## config.mk

```make
export PLATFORM = asap7
export DESIGN_NAME = rx_block_tracker_flat
export DESIGN_NICKNAME = d
export VERILOG_FILES = /design/src/rtl/pcie_rx_pkg.sv /design/src/rtl/rx_block_tracker_if.sv /design/src/rtl/eieos_matcher.sv /design/src/rtl/rx_block_tracker.sv /design/src/flat_wrapper.sv
export SDC_FILE = /design/constraint.sdc
export NUM_CORES = 1
export LEC_CHECK = 0
export ABC_AREA = 0
export BUFFER_PORTS_ARGS = -buffer_cell BUFx2_ASAP7_75t_R
export CAP_MARGIN = 30
export CORE_ASPECT_RATIO = 0.8
export CORE_MARGIN = 1.2
export CORE_UTILIZATION = 39
export CORNER = BC
export CTS_BUF_LIST = BUFx4_ASAP7_75t_R
export DETAILED_ROUTE_END_ITERATION = 16
export GPL_TIMING_DRIVEN = 1
export HOLD_SLACK_MARGIN = 6.0
export PLACE_DENSITY = 0.71
export SYNTH_ARGS = -nofsm -noshare
export SYNTH_HDL_FRONTEND = slang
export SYNTH_SLANG_ARGS = --single-unit
```

## constraint.sdc

```tcl
# times in ps, capacitances in fF
create_clock -name CLK -period 360 [get_ports CLK]
set_clock_uncertainty 5 [all_clocks]
set_input_delay 108 -clock CLK [delete_from_list [all_inputs] [get_ports CLK]]
set_output_delay 108 -clock CLK [all_outputs]
set_load 1 [all_outputs]
```

## src/rtl/pcie_rx_pkg.sv

```systemverilog
`default_nettype none
// +------------------------------------------------------------------+
// | pcie_rx_pkg : shared PIPE RX framing constants and state types   |
// | Rev 1.0                                                          |
// +------------------------------------------------------------------+
package pcie_rx_pkg;

  localparam logic [1:0] SH_OS   = 2'b01;
  localparam logic [1:0] SH_DATA = 2'b10;

  localparam logic [7:0] COM        = 8'hBC;
  localparam logic [7:0] EIEOS_EVEN = 8'h00;
  localparam logic [7:0] EIEOS_ODD  = 8'hFF;

  typedef enum logic [0:0] {
    WAIT_START = 1'b0,
    IN_BLOCK   = 1'b1
  } blk_state_t;

endpackage
`default_nettype wire

```

## src/rtl/rx_block_tracker_if.sv

```systemverilog
`default_nettype none
// +------------------------------------------------------------------+
// | rx_block_tracker_if : PIPE RX input and aligned output bundle    |
// | Rev 1.0                                                          |
// +------------------------------------------------------------------+
interface rx_block_tracker_if #(
  parameter int data_width         = 8,
  parameter int symbol_count_width = 4
);

  logic                          GEN;
  logic                          RxValid;
  logic                          RxStartBlock;
  logic [1:0]                    RxSyncHeader;
  logic                          RxDataK;
  logic [data_width-1:0]         PIPE_Data_In;

  logic [data_width-1:0]         PIPE_Data;
  logic                          RX_Data_Valid;
  logic [symbol_count_width-1:0] count;
  logic                          SyncHeader;
  logic                          GEN_Out;
  logic                          block_err;
  logic                          eieos_det;

  modport master (
    output GEN, RxValid, RxStartBlock, RxSyncHeader, RxDataK, PIPE_Data_In,
    input  PIPE_Data, RX_Data_Valid, count, SyncHeader, GEN_Out, block_err, eieos_det
  );

  modport slave (
    input  GEN, RxValid, RxStartBlock, RxSyncHeader, RxDataK, PIPE_Data_In,
    output PIPE_Data, RX_Data_Valid, count, SyncHeader, GEN_Out, block_err, eieos_det
  );

endinterface
`default_nettype wire

```

## src/rtl/eieos_matcher.sv

```systemverilog
`default_nettype none
// +------------------------------------------------------------------+
// | eieos_matcher : running 00h/FFh match over an emitted OS block   |
// | Rev 1.0                                                          |
// +------------------------------------------------------------------+
module eieos_matcher
  import pcie_rx_pkg::*;
#(
  parameter int data_width         = 8,
  parameter int symbol_count_width = 4
) (
  input  wire logic                          CLK,
  input  wire logic                          RST_L,
  input  wire logic                          clr,
  input  wire logic                          emit,
  input  wire logic                          is_os,
  input  wire logic [symbol_count_width-1:0] sym_count,
  input  wire logic [data_width-1:0]         sym_data,
  output logic                               eieos_det
);

  localparam logic [symbol_count_width-1:0] C_LAST = '1;

  logic match_q, match_d;
  logic det_q, det_d;
  logic sym_ok;

  always_comb begin
    sym_ok  = sym_count[0] ? (sym_data == data_width'(EIEOS_ODD))
                           : (sym_data == data_width'(EIEOS_EVEN));
    match_d = match_q;
    det_d   = 1'b0;
    if (clr) begin
      match_d = 1'b0;
    end else if (emit) begin
      // symbol 0 restarts the flag; later symbols can only clear it
      if (sym_count == '0) match_d = is_os && sym_ok;
      else                 match_d = match_q && sym_ok;
      det_d = is_os && (sym_count == C_LAST) && match_d;
    end
  end

  always_ff @(posedge CLK or negedge RST_L) begin
    if (!RST_L) begin
      match_q <= 1'b0;
      det_q   <= 1'b0;
    end else begin
      match_q <= match_d;
      det_q   <= det_d;
    end
  end

  assign eieos_det = det_q;

endmodule
`default_nettype wire

```

## src/rtl/rx_block_tracker.sv

```systemverilog
`default_nettype none
// +------------------------------------------------------------------+
// | rx_block_tracker : PIPE RX block framing ahead of descrambler    |
// | Rev 1.0                                                          |
// +------------------------------------------------------------------+
module rx_block_tracker
  import pcie_rx_pkg::*;
#(
  parameter int data_width         = 8,
  parameter int symbol_count_width = 4
) (
  input  wire logic          CLK,
  input  wire logic          RST_L,
  rx_block_tracker_if.slave  rx_if
);

  localparam logic [symbol_count_width-1:0] C_LAST = '1;
  localparam logic [symbol_count_width-1:0] C_ONE  = symbol_count_width'(1);

  blk_state_t                    state_q, state_d;
  logic [symbol_count_width-1:0] count_q, count_d;
  logic [data_width-1:0]         pipe_data_q, pipe_data_d;
  logic                          rx_valid_q, rx_valid_d;
  logic                          sync_hdr_q, sync_hdr_d;
  logic                          gen_q, gen_d;
  logic                          block_err_q, block_err_d;

  logic gen_change;
  logic hdr_ok;
  logic emit_g3;

  always_comb begin
    state_d     = state_q;
    count_d     = count_q;
    pipe_data_d = pipe_data_q;
    rx_valid_d  = 1'b0;
    sync_hdr_d  = sync_hdr_q;
    gen_d       = rx_if.GEN;
    block_err_d = 1'b0;
    emit_g3     = 1'b0;
    gen_change  = (rx_if.GEN != gen_q);
    hdr_ok      = (rx_if.RxSyncHeader == SH_OS) || (rx_if.RxSyncHeader == SH_DATA);

    if (gen_change) begin
      state_d    = WAIT_START;
      count_d    = '0;
      sync_hdr_d = 1'b0;
    end else if (rx_if.RxValid) begin
      if (!rx_if.GEN) begin
        state_d     = WAIT_START;
        sync_hdr_d  = 1'b0;
        rx_valid_d  = 1'b1;
        pipe_data_d = rx_if.PIPE_Data_In;
        if (rx_if.RxDataK && (rx_if.PIPE_Data_In == data_width'(COM)))
          count_d = '0;
        else if (count_q != C_LAST)
          count_d = count_q + C_ONE;
      end else if (rx_if.RxStartBlock) begin
        // a start inside a block is an error even when the new header is good
        block_err_d = (state_q == IN_BLOCK) || !hdr_ok;
        if (hdr_ok) begin
          state_d     = IN_BLOCK;
          count_d     = '0;
          sync_hdr_d  = (rx_if.RxSyncHeader == SH_OS);
          rx_valid_d  = 1'b1;
          pipe_data_d = rx_if.PIPE_Data_In;
          emit_g3     = 1'b1;
        end else begin
          state_d = WAIT_START;
        end
      end else if (state_q == IN_BLOCK) begin
        count_d     = count_q + C_ONE;
        rx_valid_d  = 1'b1;
        pipe_data_d = rx_if.PIPE_Data_In;
        emit_g3     = 1'b1;
        if (count_d == C_LAST) state_d = WAIT_START;
      end else begin
        block_err_d = 1'b1;
      end
    end
  end

  always_ff @(posedge CLK or negedge RST_L) begin
    if (!RST_L) begin
      state_q     <= WAIT_START;
      count_q     <= '0;
      pipe_data_q <= '0;
      rx_valid_q  <= 1'b0;
      sync_hdr_q  <= 1'b0;
      gen_q       <= 1'b0;
      block_err_q <= 1'b0;
    end else begin
      state_q     <= state_d;
      count_q     <= count_d;
      pipe_data_q <= pipe_data_d;
      rx_valid_q  <= rx_valid_d;
      sync_hdr_q  <= sync_hdr_d;
      gen_q       <= gen_d;
      block_err_q <= block_err_d;
    end
  end

  eieos_matcher #(
    .data_width         (data_width),
    .symbol_count_width (symbol_count_width)
  ) u_eieos_matcher (
    .CLK       (CLK),
    .RST_L     (RST_L),
    .clr       (gen_change),
    .emit      (emit_g3),
    .is_os     (sync_hdr_d),
    .sym_count (count_d),
    .sym_data  (rx_if.PIPE_Data_In),
    .eieos_det (rx_if.eieos_det)
  );

  assign rx_if.PIPE_Data     = pipe_data_q;
  assign rx_if.RX_Data_Valid = rx_valid_q;
  assign rx_if.count         = count_q;
  assign rx_if.SyncHeader    = sync_hdr_q;
  assign rx_if.GEN_Out       = gen_q;
  assign rx_if.block_err     = block_err_q;

endmodule
`default_nettype wire

```

## src/flat_wrapper.sv

```systemverilog
// flat-port wrapper written by rule: the top's interface ports become plain ports
module rx_block_tracker_flat import pcie_rx_pkg::*;
#(
  parameter int data_width         = 8,
  parameter int symbol_count_width = 4
)
  (CLK, RST_L, rx_if_GEN, rx_if_RxValid, rx_if_RxStartBlock, rx_if_RxSyncHeader, rx_if_RxDataK, rx_if_PIPE_Data_In, rx_if_PIPE_Data, rx_if_RX_Data_Valid, rx_if_count, rx_if_SyncHeader, rx_if_GEN_Out, rx_if_block_err, rx_if_eieos_det);
  rx_block_tracker_if #(.data_width(data_width), .symbol_count_width(symbol_count_width)) rx_if_i ();
  input  wire logic CLK;
  input  wire logic RST_L;
  input wire logic [$bits(rx_if_i.GEN)-1:0] rx_if_GEN;
  input wire logic [$bits(rx_if_i.RxValid)-1:0] rx_if_RxValid;
  input wire logic [$bits(rx_if_i.RxStartBlock)-1:0] rx_if_RxStartBlock;
  input wire logic [$bits(rx_if_i.RxSyncHeader)-1:0] rx_if_RxSyncHeader;
  input wire logic [$bits(rx_if_i.RxDataK)-1:0] rx_if_RxDataK;
  input wire logic [$bits(rx_if_i.PIPE_Data_In)-1:0] rx_if_PIPE_Data_In;
  output wire logic [$bits(rx_if_i.PIPE_Data)-1:0] rx_if_PIPE_Data;
  output wire logic [$bits(rx_if_i.RX_Data_Valid)-1:0] rx_if_RX_Data_Valid;
  output wire logic [$bits(rx_if_i.count)-1:0] rx_if_count;
  output wire logic [$bits(rx_if_i.SyncHeader)-1:0] rx_if_SyncHeader;
  output wire logic [$bits(rx_if_i.GEN_Out)-1:0] rx_if_GEN_Out;
  output wire logic [$bits(rx_if_i.block_err)-1:0] rx_if_block_err;
  output wire logic [$bits(rx_if_i.eieos_det)-1:0] rx_if_eieos_det;
  assign rx_if_i.GEN = rx_if_GEN;
  assign rx_if_i.RxValid = rx_if_RxValid;
  assign rx_if_i.RxStartBlock = rx_if_RxStartBlock;
  assign rx_if_i.RxSyncHeader = rx_if_RxSyncHeader;
  assign rx_if_i.RxDataK = rx_if_RxDataK;
  assign rx_if_i.PIPE_Data_In = rx_if_PIPE_Data_In;
  assign rx_if_PIPE_Data = rx_if_i.PIPE_Data;
  assign rx_if_RX_Data_Valid = rx_if_i.RX_Data_Valid;
  assign rx_if_count = rx_if_i.count;
  assign rx_if_SyncHeader = rx_if_i.SyncHeader;
  assign rx_if_GEN_Out = rx_if_i.GEN_Out;
  assign rx_if_block_err = rx_if_i.block_err;
  assign rx_if_eieos_det = rx_if_i.eieos_det;
  rx_block_tracker #(.data_width(data_width), .symbol_count_width(symbol_count_width)) u_core (.CLK(CLK), .RST_L(RST_L), .rx_if(rx_if_i));
endmodule
```

# After elaboration in Yosys (flattened, before gate mapping)
# Index checks and enable logic that the tools add are counted.
[word_totals]
ff_bits = 19
ramBits = 0
mem_bits_ro = 0
wordCells = 79
output_inout_bits = 17
latchBits = 0
n_memories = 0
[classes]
multipliers = 0
order_cmp = 0
muxes = 45
n_reduce_logical = 13
n_bitwise = 1
add_sub_neg = 1
shift = 0
n_eq_ne = 10
n_div = 0
[op_table]
columns = ["op", "n"]
rows = [
  ["2-to-1 mux 1 bit", 33],
  ["2-to-1 mux 4 bit", 8],
  ["2-to-1 mux 8 bit", 4],
  ["equality test 8 bit (second input constant)", 2],
  ["equality test 4 bit (second input constant)", 2],
  ["logical NOT 8 bit", 1],
  ["logical AND 1 bit", 5],
  ["adder 4 x 1 -> 4 bit (second input constant)", 1],
  ["logical NOT 4 bit", 1],
  ["inequality test 4 bit (second input constant)", 1],
  ["AND reduction 4 bit", 1],
  ["nonzero test 2 bit", 2],
  ["inequality test 3 x 1 -> 1 bit (second input constant)", 1],
  ["inequality test 3 x 2 -> 1 bit (second input constant)", 1],
  ["equality test 2 x 1 -> 1 bit (second input constant)", 1],
  ["equality test 2 bit (second input constant)", 1],
  ["logical OR 1 bit", 2],
  ["logical NOT 1 bit", 1],
  ["inequality test 1 bit", 1],
  ["inverter 1 bit", 1],
]

# Depth between registers and ports, before layout
# Gate-level depths: netlist of the first run.
[depth]
word_depth = 15
depth_mapped = 9
mapped_depth_nobuf = 8

# Modules after synthesis
# Synthesis of the first run repeated with hierarchy kept, for this count alone.
[unflattened]
cells_unflattened = 134
hier_area_um2 = 17.525
[by_module_without_submodules]
columns = ["module", "instances", "area_per_inst_um2", "cells_each", "seq_area_each_um2"]
rows = [
  ["rx_block_tracker", 1, 14.813, 113, 6.444],
  ["eieos_matcher", 1, 2.712, 21, 0.758],
]

# Worst setup path before layout of the first run
# No wires, ideal clock.
[synth_path]
path_kind = "input to register"
start = "input port rx_if_PIPE_Data_In[7]"
end = "register u_core.u_eieos_matcher.det_q, in the netlist u_core.u_eieos_matcher.eieos_det"
arrival_ps = 257.1
setup_time_ps = 14.8
stages = 8
setup_slack_ps = 83.1
cell_sequence = "AND5x2 NAND3x2 AO32x1 AND3x1 AOI221x1 INVx3 AND5x1 OA211x2"
[synth_between]
word_cells_on_any_way = 20
[synth_rtl]
columns = ["item", "line_no", "rtl"]
rows = [
  ["start, declared", "flat_wrapper.sv:16", "input wire logic [$bits(rx_if_i.PIPE_Data_In)-1:0] rx_if_PIPE_Data_In;"],
  ["equality test 8 bit *", "rx_block_tracker.sv:54", "if (rx_if.RxDataK && (rx_if.PIPE_Data_In == data_width'(COM)))"],
  ["logical AND 1 bit *", "rx_block_tracker.sv:54", ""],
  ["2-to-1 mux 4 bit *", "rx_block_tracker.sv:54", ""],
  ["2-to-1 mux 4 bit *", "rx_block_tracker.sv:49", "if (!rx_if.GEN) begin"],
  ["2-to-1 mux 4 bit *", "rx_block_tracker.sv:48", "end else if (rx_if.RxValid) begin"],
  ["2-to-1 mux 4 bit *", "rx_block_tracker.sv:44", "if (gen_change) begin"],
  ["net u_core.count_d[1]", "rx_block_tracker.sv:21", "logic [symbol_count_width-1:0] count_q, count_d;"],
  ["logical NOT 4 bit", "eieos_matcher.sv:37", "if (sym_count == '0) match_d = is_os && sym_ok;"],
  ["2-to-1 mux 1 bit", "eieos_matcher.sv:37", ""],
  ["2-to-1 mux 1 bit", "eieos_matcher.sv:35", "end else if (emit) begin"],
  ["2-to-1 mux 1 bit", "eieos_matcher.sv:33", "if (clr) begin"],
  ["logical AND 1 bit *", "eieos_matcher.sv:39", "det_d = is_os && (sym_count == C_LAST) && match_d;"],
  ["2-to-1 mux 1 bit *", "eieos_matcher.sv:35", ""],
  ["2-to-1 mux 1 bit *", "eieos_matcher.sv:33", ""],
  ["net u_core.u_eieos_matcher.det_d", "eieos_matcher.sv:25", "logic det_q, det_d;"],
  ["end signal, assigned", "eieos_matcher.sv:49", "det_q <= det_d;"],
  ["end, declared", "eieos_matcher.sv:25", ""],
]
# The timed path passes the listed nets; every way through them passes the cells marked *. The select of a mux whose other input is x is not followed.
# A chain may end at the register's enable or synchronous reset.

# Worst setup path in the final report of the first run
[layout_path]
start = "input port rx_if_GEN"
end = "register u_core.u_eieos_matcher.det_q, in the netlist u_core.u_eieos_matcher.eieos_det"
[layout_between]
word_cells_on_any_way = 22
[layout_rtl]
columns = ["item", "line_no", "rtl"]
rows = [
  ["start, declared", "flat_wrapper.sv:11", "input wire logic [$bits(rx_if_i.GEN)-1:0] rx_if_GEN;"],
  ["2-to-1 mux 4 bit", "rx_block_tracker.sv:49", ""],
  ["2-to-1 mux 4 bit", "rx_block_tracker.sv:48", ""],
  ["2-to-1 mux 4 bit *", "rx_block_tracker.sv:44", ""],
  ["net u_core.count_d[1]", "rx_block_tracker.sv:21", ""],
  ["logical NOT 4 bit", "eieos_matcher.sv:37", ""],
  ["2-to-1 mux 1 bit", "eieos_matcher.sv:37", ""],
  ["2-to-1 mux 1 bit", "eieos_matcher.sv:35", ""],
  ["2-to-1 mux 1 bit", "eieos_matcher.sv:33", ""],
  ["logical AND 1 bit *", "eieos_matcher.sv:39", ""],
  ["2-to-1 mux 1 bit *", "eieos_matcher.sv:35", ""],
  ["2-to-1 mux 1 bit *", "eieos_matcher.sv:33", ""],
  ["net u_core.u_eieos_matcher.det_d", "eieos_matcher.sv:25", ""],
]
# Marks and branches as above.

==> out/summary.txt, run 1 <==
Outcome - completed
Worst-path fanout max - 8
Initial Util - 0.4132
Nets@finish - 208
Post-synth top cells - INVx1 (23), DFFASRHQNx1 (19), AND2x2 (10), NAND2x1 (10), AO21x1 (9)
Final setup margin - 99.13 ps
Vias/cell - 6.166
Slew Viols, Final - 0
Sink Count - 19
Final Non-Filler Cells - 235
Placed instance count - 231
CTS tree - built
Slew Limit Headroom - 0.7969
Clk network pwr share - 0.258
Net Sw Frac - 0.3415
WL final - 390 µm
R2R setup slack - 127 ps
GRT Overall Usage - 0.05515
Filler cell count - 266
Worst setup EP type - register
Share of cells above drive strength 1 - 0.4136
Count leader, synth - INVx1
Startpoint type of the worst setup path - input pin
Routability cong. - 0.5642
Endpoints failing setup - 0
Register area share after synthesis - 0.3774
Fraction of registers with async set/reset - 1.000
Worst-Margin Slew - 64.98 ps
RSZ-0062 raised after global routing - false
Synth Instances - 140
Antenna cells - 0
Synth top area share - 0.3774
Fin area - 23.58 µm²
First-pass GRT wire length - 619 µm
Cts repair resizes - 0
Clock slew at reported path FFs - 16 ps
Logic pwr share - 0.336
F_max - 3833 MHz
Core Area - 46.19 µm²
Final Power - 0.1837 mW
DP Worst Slack - 59.07 ps
I/O pin cnt - 33
Post-DR wirelength/cell - 1.660 µm
Synth warnings - 1
Clock Latency Late Sink - 39 ps
CTS HTree Levels - 1
Final setup TNS - 0 ps
CTS Root Cell - BUFx4
Synth unique cells - 42
Internal - 0.1210 mW
Die area - 88.48 µm²
CTS Buf Count - 3
Fin crit share - 0.7246
HP Class - register to register
Yosys top cell by area - DFFASRHQNx1
Critical Path RT - 382 ps
Die Ht - 8.657 µm
Port bufs - 32
Tmin final - 260.9 ps
Die Wd - 10.22 µm
Post-route ant nets - 0
Final Hold Vio Count - 0
# hold bufs at CTS - 0
Worst setup path category - input pin to register
Syn_area_per_cell - 0.1363 µm²
Mapped Area - 19.09 µm²
Row count - 22
Ys flop type - DFFASRHQNx1
DR iter-0 viols - 34
DP Area - 23.21 µm²
Worst vdd ir - 2.765 mV
Hpwl dp - 310.4 µm
Yosys reg bits - 19
P_leak - 11.71 nW
Max Cap Viol - 0
Area growth syn-to-layout - 23.53%
Area contributors post-synth - DFFASRHQNx1 (38%), INVx1 (5.3%), AND2x2 (4.6%), NAND2x1 (4.6%), OA21x2 (4.3%)
PwrDens - 7792 nW/µm²
Crit path DAT - 282 ps
# Post-CTS Setup Buffers - 0
Grt total ovfl - 0
Via count - 1,449
Clock tree buffer depth - 2
First drt pass iteration count - 3
Psw - 0.06273 mW
Post-route DRC - 0
Largest net degree at the start of global routing - 20
Reg power frac - 0.407
Vias in the first global route - 1,351
worst paths after layout:
| path | cells after the start | end | start |
|---|---|---|---|
| worst max-delay path | 9 | u_core.u_eieos_matcher.eieos_det | rx_if_GEN |
| worst min-delay path | 2 | u_core.rx_if.PIPE_Data[2] | u_core.rx_if.PIPE_Data[2] |
| worst max register to register | 7 | u_core.u_eieos_matcher.eieos_det | u_core.rx_if.count[0] |
| worst min register to register | 2 | u_core.rx_if.PIPE_Data[2] | u_core.rx_if.PIPE_Data[2] |
| max in group asynchronous | 1 | u_core.rx_if.PIPE_Data[1] | RST_L |
| min in group asynchronous | 1 | u_core.state_q | RST_L |
sequential cells by signal, summed over array words and instances (netlist names):
signal / count
u_core.rx_if.GEN_Out: 1
u_core.rx_if.PIPE_Data: 8
u_core.rx_if.RX_Data_Valid: 1
u_core.rx_if.SyncHeader: 1
u_core.rx_if.block_err: 1
u_core.rx_if.count: 4
u_core.state_q: 1
u_core.u_eieos_matcher.eieos_det: 1
u_core.u_eieos_matcher.match_q: 1
cells by family (layout without fill, tap and decap cells):
group           count (synthesis)  after routing  synth area share
buf+inv                        31             64           0.08480
compound gates                 33             33            0.2063
other cells                     1             19          0.002292
flops                          19             19            0.3774
xor+xnor                        3              3           0.02674
simple gates                   53             53            0.3025
per-stage QoR:
| step | utilization | hold WS, ps |
|---|---|---|
| detailed placement | 0.5025 | 43.23 |
| finish | 0.5104 | 43.77 |
| global placement | 0.5025 | 42.96 |
| CTS | 0.5104 | 43.70 |
| floorplan | - | 41.91 |
| global route | 0.5104 | 45.57 |
cell usage in the layout (no fill, tap or decap), drive strengths merged, types with 3 or more instances in the layout:
cell and count:
DFFASRHQN 19, OA211 3, NAND2 11, AND2 10, AND3 7, INV 29, OR2 5, OR4 3
BUF 35, NOR2 3, TIEHI 19, OA21 8, XNOR2 3, OR3 5, AO21 9
metal layers:
metal,wire length [µm],global-route usage,vias to the layer above
M4,35,0.02219,26
M7,0,0,-
M2,154,0.1245,795
M5,25,0.02210,0
M6,0,0,0
M3,174,0.1021,78
M1,-,-,550
power groups by stage:
stage / combinational [mW] / sequential, mW / clock, mW
5_1_grt: 0.0652 / 0.0751 / 0.0502
6_report: 0.0617 / 0.0747 / 0.0473
2_1_floorplan: 0.0419 / 0.0751 / 0
3_3_place_gp: 0.0620 / 0.0761 / 0
4_1_cts: 0.0622 / 0.0748 / 0.0478
3_5_place_dp: 0.0620 / 0.0763 / 0
area by class of cell:
class,count,area [µm²],area share
tie cells,19,0.8311,0.03525
clock inverters,1,0.05832,0.002474
well taps,44,1.283,0.05442
flip-flops and latches,19,7.203,0.3055
repair buffers,32,2.333,0.09895
multi-input cells,89,10.22,0.4335
inverters,28,1.341,0.05690
clock buffers,3,0.3062,0.01299
worst max-delay path, stage by stage:
cell and delay, ps:
BUFx2 22, INVx4 10, OR3x1 26, AO21x1 22, NAND2x1 10, AOI221x1 26
INVx3 10, AND5x1 27, OA211x2 20
Note: power is estimated with default switching activity, not from simulation.
==> run 2: changes to the inputs <==
Clock period 360 ps to 249 ps, I/O delays scaled along.
==> run 2 against run 1 <==
  * Final area is 11% higher
  * Sequential cell count stayed put
  * Clock power is 42% higher
  * Highest routed layer unchanged
  * Core utilization is 5.6 points higher
  * Sequential share of layout area is 3.0 points lower
  * Critical path type is now register to register
  * Combinational power is 69% higher
  * Non-clock buffer count is 29 higher
  * Hold slack worse by 7.2 ps
  * Count of clock-buffer cells in the layout stayed put
==> out/summary.txt, run 2 (synthesis gave the netlist of run 1 again) <==
CTS tree - built
Slew Viols, Final - 0
R2R Path Start - u_core.rx_if.GEN_Out
PwrDens - 10,620 nW/µm²
Worst setup path category - register to register
First drt pass iteration count - 3
Reg power frac - 0.385
Commonest non-fill, non-tap cell in the layout - BUFx2
Net Sw Frac - 0.3319
Die Wd - 10.22 µm
Tmin final - 225.6 ps
Crit path DAT - 247 ps
Clock tree buffer depth - 2
Die Ht - 8.657 µm
Critical-path top delay cell - DFFASRHQNx1
Hold Slack - 36.61 ps
HP Class - input pin to asynchronous set/reset pin
Via count - 1,531
Internal - 0.1857 mW
Post-route DRC - 0
Sink Count - 19
I/O pin cnt - 33
Post-DR wirelength/cell - 1.508 µm
Clk network pwr share - 0.241
Outcome - completed
CTS Root Cell - BUFx4
Reg area - 7.203 µm²
Cts repair resizes - 0
F_max - 4433 MHz
# hold bufs at CTS - 0
Vias/cell - 5.799
DR iter-0 viols - 11
Vias in the first global route - 1,463
Startpoint type of the worst setup path - register
Logic pwr share - 0.374
Worst vdd ir - 3.857 mV
Worst setup EP type - register
Commonest non-fill, non-tap cells in the layout - BUFx2 (32), BUFx3 (28), INVx1 (23), DFFASRHQNx1 (19), TIEHIx1 (19)
Psw - 0.09222 mW
Fin area - 26.17 µm²
WL final - 398 µm
Final Hold Vio Count - 0
Row count - 22
Worst-path fanout max - 5
Die area - 88.48 µm²
First-pass GRT wire length - 656 µm
Crit-path cells - XNOR2x1, OR2x2, AO221x1, OA22x2, INVx1, AND5x1, OA211x2
# Post-CTS Setup Buffers - 0
Largest register FFs - 8
Share of cells above drive strength 1 - 0.4909
Largest net degree at the start of global routing - 20
P_leak - 14.28 nW
Final Non-Filler Cells - 264
Critical Path RT - 270 ps
Reg-to-Reg End - u_core.u_eieos_matcher.eieos_det
CTS Buf Count - 3
Clock slew at reported path FFs - 16 ps
Max Cap Viol - 0
Routability cong. - 0.5607
Final Power - 0.2779 mW
Port bufs - 32
Grt total ovfl - 0
Nets@finish - 237
R2R setup slack - 23 ps
CP peak stage delay - 58 ps
CTS HTree Levels - 1
Slew Limit Headroom - 0.8092
Reg2reg path depth - 7
Antenna cells - 0
DP Area - 25.81 µm²
RSZ-0062 raised after global routing - false
Area growth syn-to-layout - 37.13%
Core Area - 46.19 µm²
Fin crit share - 0.9060
Initial Util - 0.4132
Filler cell count - 284
Endpoints failing setup - 0
Multi-input combinational cell area - 10.22 µm²
Worst-Margin Slew - 61.07 ps
Post-route ant nets - 0
Finished Core Util - 0.5666
Clock Latency Late Sink - 39 ps
Hpwl dp - 338.3 µm
GRT Overall Usage - 0.05845
Placed instance count - 260
==> run 2: cell count changes in the layout (fill, tap and decap cells not counted), sizes merged <==
cell  change
BUF      +29
==> run 2: power by group through the flow <==
| stage | logic (mW) | clock network [mW] | registers [mW] |
|---|---|---|---|
| finish | 0.104 | 0.0670 | 0.107 |
| global route | 0.110 | 0.0720 | 0.108 |
| CTS | 0.105 | 0.0685 | 0.107 |
| detailed placement | 0.104 | 0 | 0.109 |
| global placement | 0.104 | 0 | 0.109 |
| floorplan | 0.0605 | 0 | 0.109 |
==> run 2: how the worst max path moves through the flow <==
stage	from	endpoint	slack (ps)	depth (start not counted)
2_1_floorplan	rx_if_PIPE_Data_In[7]	u_core.u_eieos_matcher.eieos_det	5	8
4_1_cts	u_core.rx_if.GEN_Out	u_core.u_eieos_matcher.eieos_det	23	7
3_5_place_dp	rx_if_PIPE_Data_In[7]	u_core.u_eieos_matcher.eieos_det	-13	9
5_1_grt	u_core.rx_if.GEN_Out	u_core.u_eieos_matcher.eieos_det	18	8
3_3_place_gp	rx_if_PIPE_Data_In[7]	u_core.u_eieos_matcher.eieos_det	-13	9
6_report	u_core.rx_if.GEN_Out	u_core.u_eieos_matcher.eieos_det	23	7
==> run 2: metal layers <==
| metal | vias to the layer above | part of all wire | track usage | routed length (µm) |
|---|---|---|---|---|
| M7 | - | 0 | 0 | 0 |
| M6 | 0 | 0 | 0 | 0 |
| M5 | 0 | 0.065 | 0.02633 | 26 |
| M4 | 26 | 0.078 | 0.02219 | 31 |
| M3 | 79 | 0.45 | 0.1067 | 180 |
| M2 | 817 | 0.40 | 0.1322 | 159 |
| M1 | 609 | - | - | - |
==> run 2: area by class of cell <==
class                      instances  area share
clock buffer                       3     0.01170
clock inverter                     1    0.002228
inverter                          28     0.05125
multi-input combinational         89      0.3905
sequential                        19      0.2752
tap                               44     0.04903
tie                               19     0.03175
timing repair buffer              61      0.1883
==> run 2: through the flow <==
step           worst slack [ps]  TNS, ps
5_1_grt                   17.84        0
2_1_floorplan             5.435        0
3_5_place_dp             -12.82   -22.79
3_3_place_gp             -12.61   -22.03
4_1_cts                   23.46        0
6_report                  23.41        0
==> run 2: worst max-delay path: cells and delay by family, from the launching register on <==
family,cells,cell delay (ps)
flops,1,58
compound gates,3,63
simple gates,2,51
buf+inv,1,8
xor+xnor,1,27
==> run 3: changes to the inputs <==
Settings changed: PLACE_DENSITY 0.71 to 0.72, TNS_END_PERCENT set to 5.
==> run 3 against run 2 <==
  * Count of clock-buffer cells in the layout unchanged
  * Wire length is 1.8% higher
  * Register-to-register slack lost 3 ps
  * Hold slack better by 0.079 ps
  * Core utilization decreased by 0.57 points
  * Critical endpoint unchanged
  * Cell count down 1.1%
  * Highest routed layer unchanged
  * Sequential share of layout area increased by 0.28 points
==> out/summary.txt, run 3 (synthesis gave the netlist of run 1 again) <==
Outcome - completed
CTS tree - built
Logic pwr share - 0.367
Die area - 88.48 µm²
Core Area - 46.19 µm²
Commonest non-fill, non-tap cells in the layout - BUFx2 (32), BUFx3 (25), INVx1 (23), DFFASRHQNx1 (19), TIEHIx1 (19)
Worst-Margin Slew - 63.54 ps
Die Ht - 8.657 µm
Reg power frac - 0.385
Final Hold Vio Count - 0
Worst setup EP type - register
M4 routed WL - 29 µm
Max Cap Viol - 0
Worst vdd ir - 4.226 mV
Sink Count - 19
CP peak stage delay - 60 ps
Final setup margin - 20.82 ps
HP Class - input pin to asynchronous set/reset pin
P_leak - 14.05 nW
Slew Viols, Final - 0
Worst setup path category - register to register
Worst-path fanout max - 5
First drt pass iteration count - 2
# Post-CTS Setup Buffers - 0
CTS Buf Count - 3
# hold bufs at CTS - 0
CP startpoint - u_core.rx_if.GEN_Out
Post-route DRC - 0
Die Wd - 10.22 µm
I/O pin cnt - 33
Net Sw Frac - 0.3370
Post-DR wirelength/cell - 1.552 µm
Psw - 0.09391 mW
Initial Util - 0.4132
Port bufs - 32
Vias/cell - 5.881
Row count - 22
F_max - 4382 MHz
DP Worst Slack - -14.41 ps
Routability cong. - 0.5410
Crit-path cells - INVx2, AND3x4, AO32x1, AND3x1, AOI221x1, INVx3, AND5x1, OA211x2
Slew Limit Headroom - 0.8014
Commonest non-fill, non-tap cell in the layout - BUFx2
Clock tree buffer depth - 2
Hold Slack - 36.69 ps
Startpoint type of the worst setup path - register
Critical Path RT - 270 ps
Filler cell count - 274
Fin crit share - 0.9164
Nets@finish - 234
Crit path DAT - 250 ps
Via count - 1,535
Grt total ovfl - 0
PwrDens - 10,750 nW/µm²
Critical-path top delay cell - DFFASRHQNx1
Vias in the first global route - 1,505
DR WL M3 - 184 µm
Share of cells above drive strength 1 - 0.4839
Cts repair resizes - 0
Clock slew at reported path FFs - 17 ps
Internal - 0.1847 mW
DRT M2 WL - 167 µm
R2R Path Start - u_core.rx_if.GEN_Out
Antenna cells - 0
GRT Overall Usage - 0.05978
RSZ-0062 raised after global routing - false
CTS HTree Levels - 1
Clock Latency Late Sink - 39 ps
Endpoints failing setup - 0
DR iter-0 viols - 22
Largest net degree at the start of global routing - 20
Tmin final - 228.2 ps
Area growth syn-to-layout - 35.75%
First-pass GRT wire length - 680 µm
WL final - 405 µm
Clk network pwr share - 0.248
Top delay family on crit path - simple AND/OR/NAND/NOR gates
Worst Path Buf+Inv - 2
Post-route ant nets - 0
Hpwl dp - 339.4 µm
CTS Root Cell - BUFx4
Largest register FFs - 8
[run 3: worst register-to-register path: stages, from the launching register on]
cell and delay [ps]:
DFFASRHQNx1 60, INVx2 14, AND3x4 22, AO32x1 19, AND3x1 19, AOI221x1 20
INVx3 10, AND5x1 27, OA211x2 20
[run 3: final timing paths]
path,end,slack (ps),cells after the start
hold reg to reg,u_core.rx_if.PIPE_Data[2],43,2
min in group CLK,u_core.rx_if.GEN_Out,37,1
setup reg to reg,u_core.u_eieos_matcher.eieos_det,21,8
max in group asynchronous,u_core.rx_if.RX_Data_Valid,189,1
hold / removal,u_core.state_q,37,1
setup / recovery,u_core.u_eieos_matcher.eieos_det,21,8
[run 3: final cells by class]
class	count	area, µm²	area share
well taps	44	1.283	0.04952
inverters	28	1.341	0.05177
clock buffers	3	0.3062	0.01182
repair buffers	58	4.666	0.1801
tie cells	19	0.8311	0.03208
flip-flops and latches	19	7.203	0.2780
multi-input cells	89	10.22	0.3945
clock inverters	1	0.05832	0.002251
[run 3: power groups by stage]
stage / registers (mW) / clock network (mW) / logic (mW)
2_1_floorplan: 0.109 / 0 / 0.0605
3_3_place_gp: 0.109 / 0 / 0.103
3_5_place_dp: 0.110 / 0 / 0.103
4_1_cts: 0.107 / 0.0698 / 0.103
5_1_grt: 0.108 / 0.0728 / 0.108
6_report: 0.107 / 0.0691 / 0.102
[run 3: per-stage QoR]
stage	cell area (µm²)	util	cells	total power, mW	setup TNS (ps)
after CTS	25.91	0.5609	261	0.2803	0
after global placement	25.54	0.5530	257	0.2118	-21.05
after floorplan	19.87	-	158	0.1690	0
final	25.91	0.5609	261	0.2786	0
after global routing	25.91	0.5609	261	0.2888	0
after detailed placement	25.54	0.5530	257	0.2124	-25.93
[run 3: metal layers]
metal	share of wire	GRT usage	vias up
M7	0	0	-
M2	0.41	0.1419	829
M1	-	-	603
M5	0.057	0.02304	0
M4	0.072	0.02077	30
M3	0.45	0.1081	73
M6	0	0	0
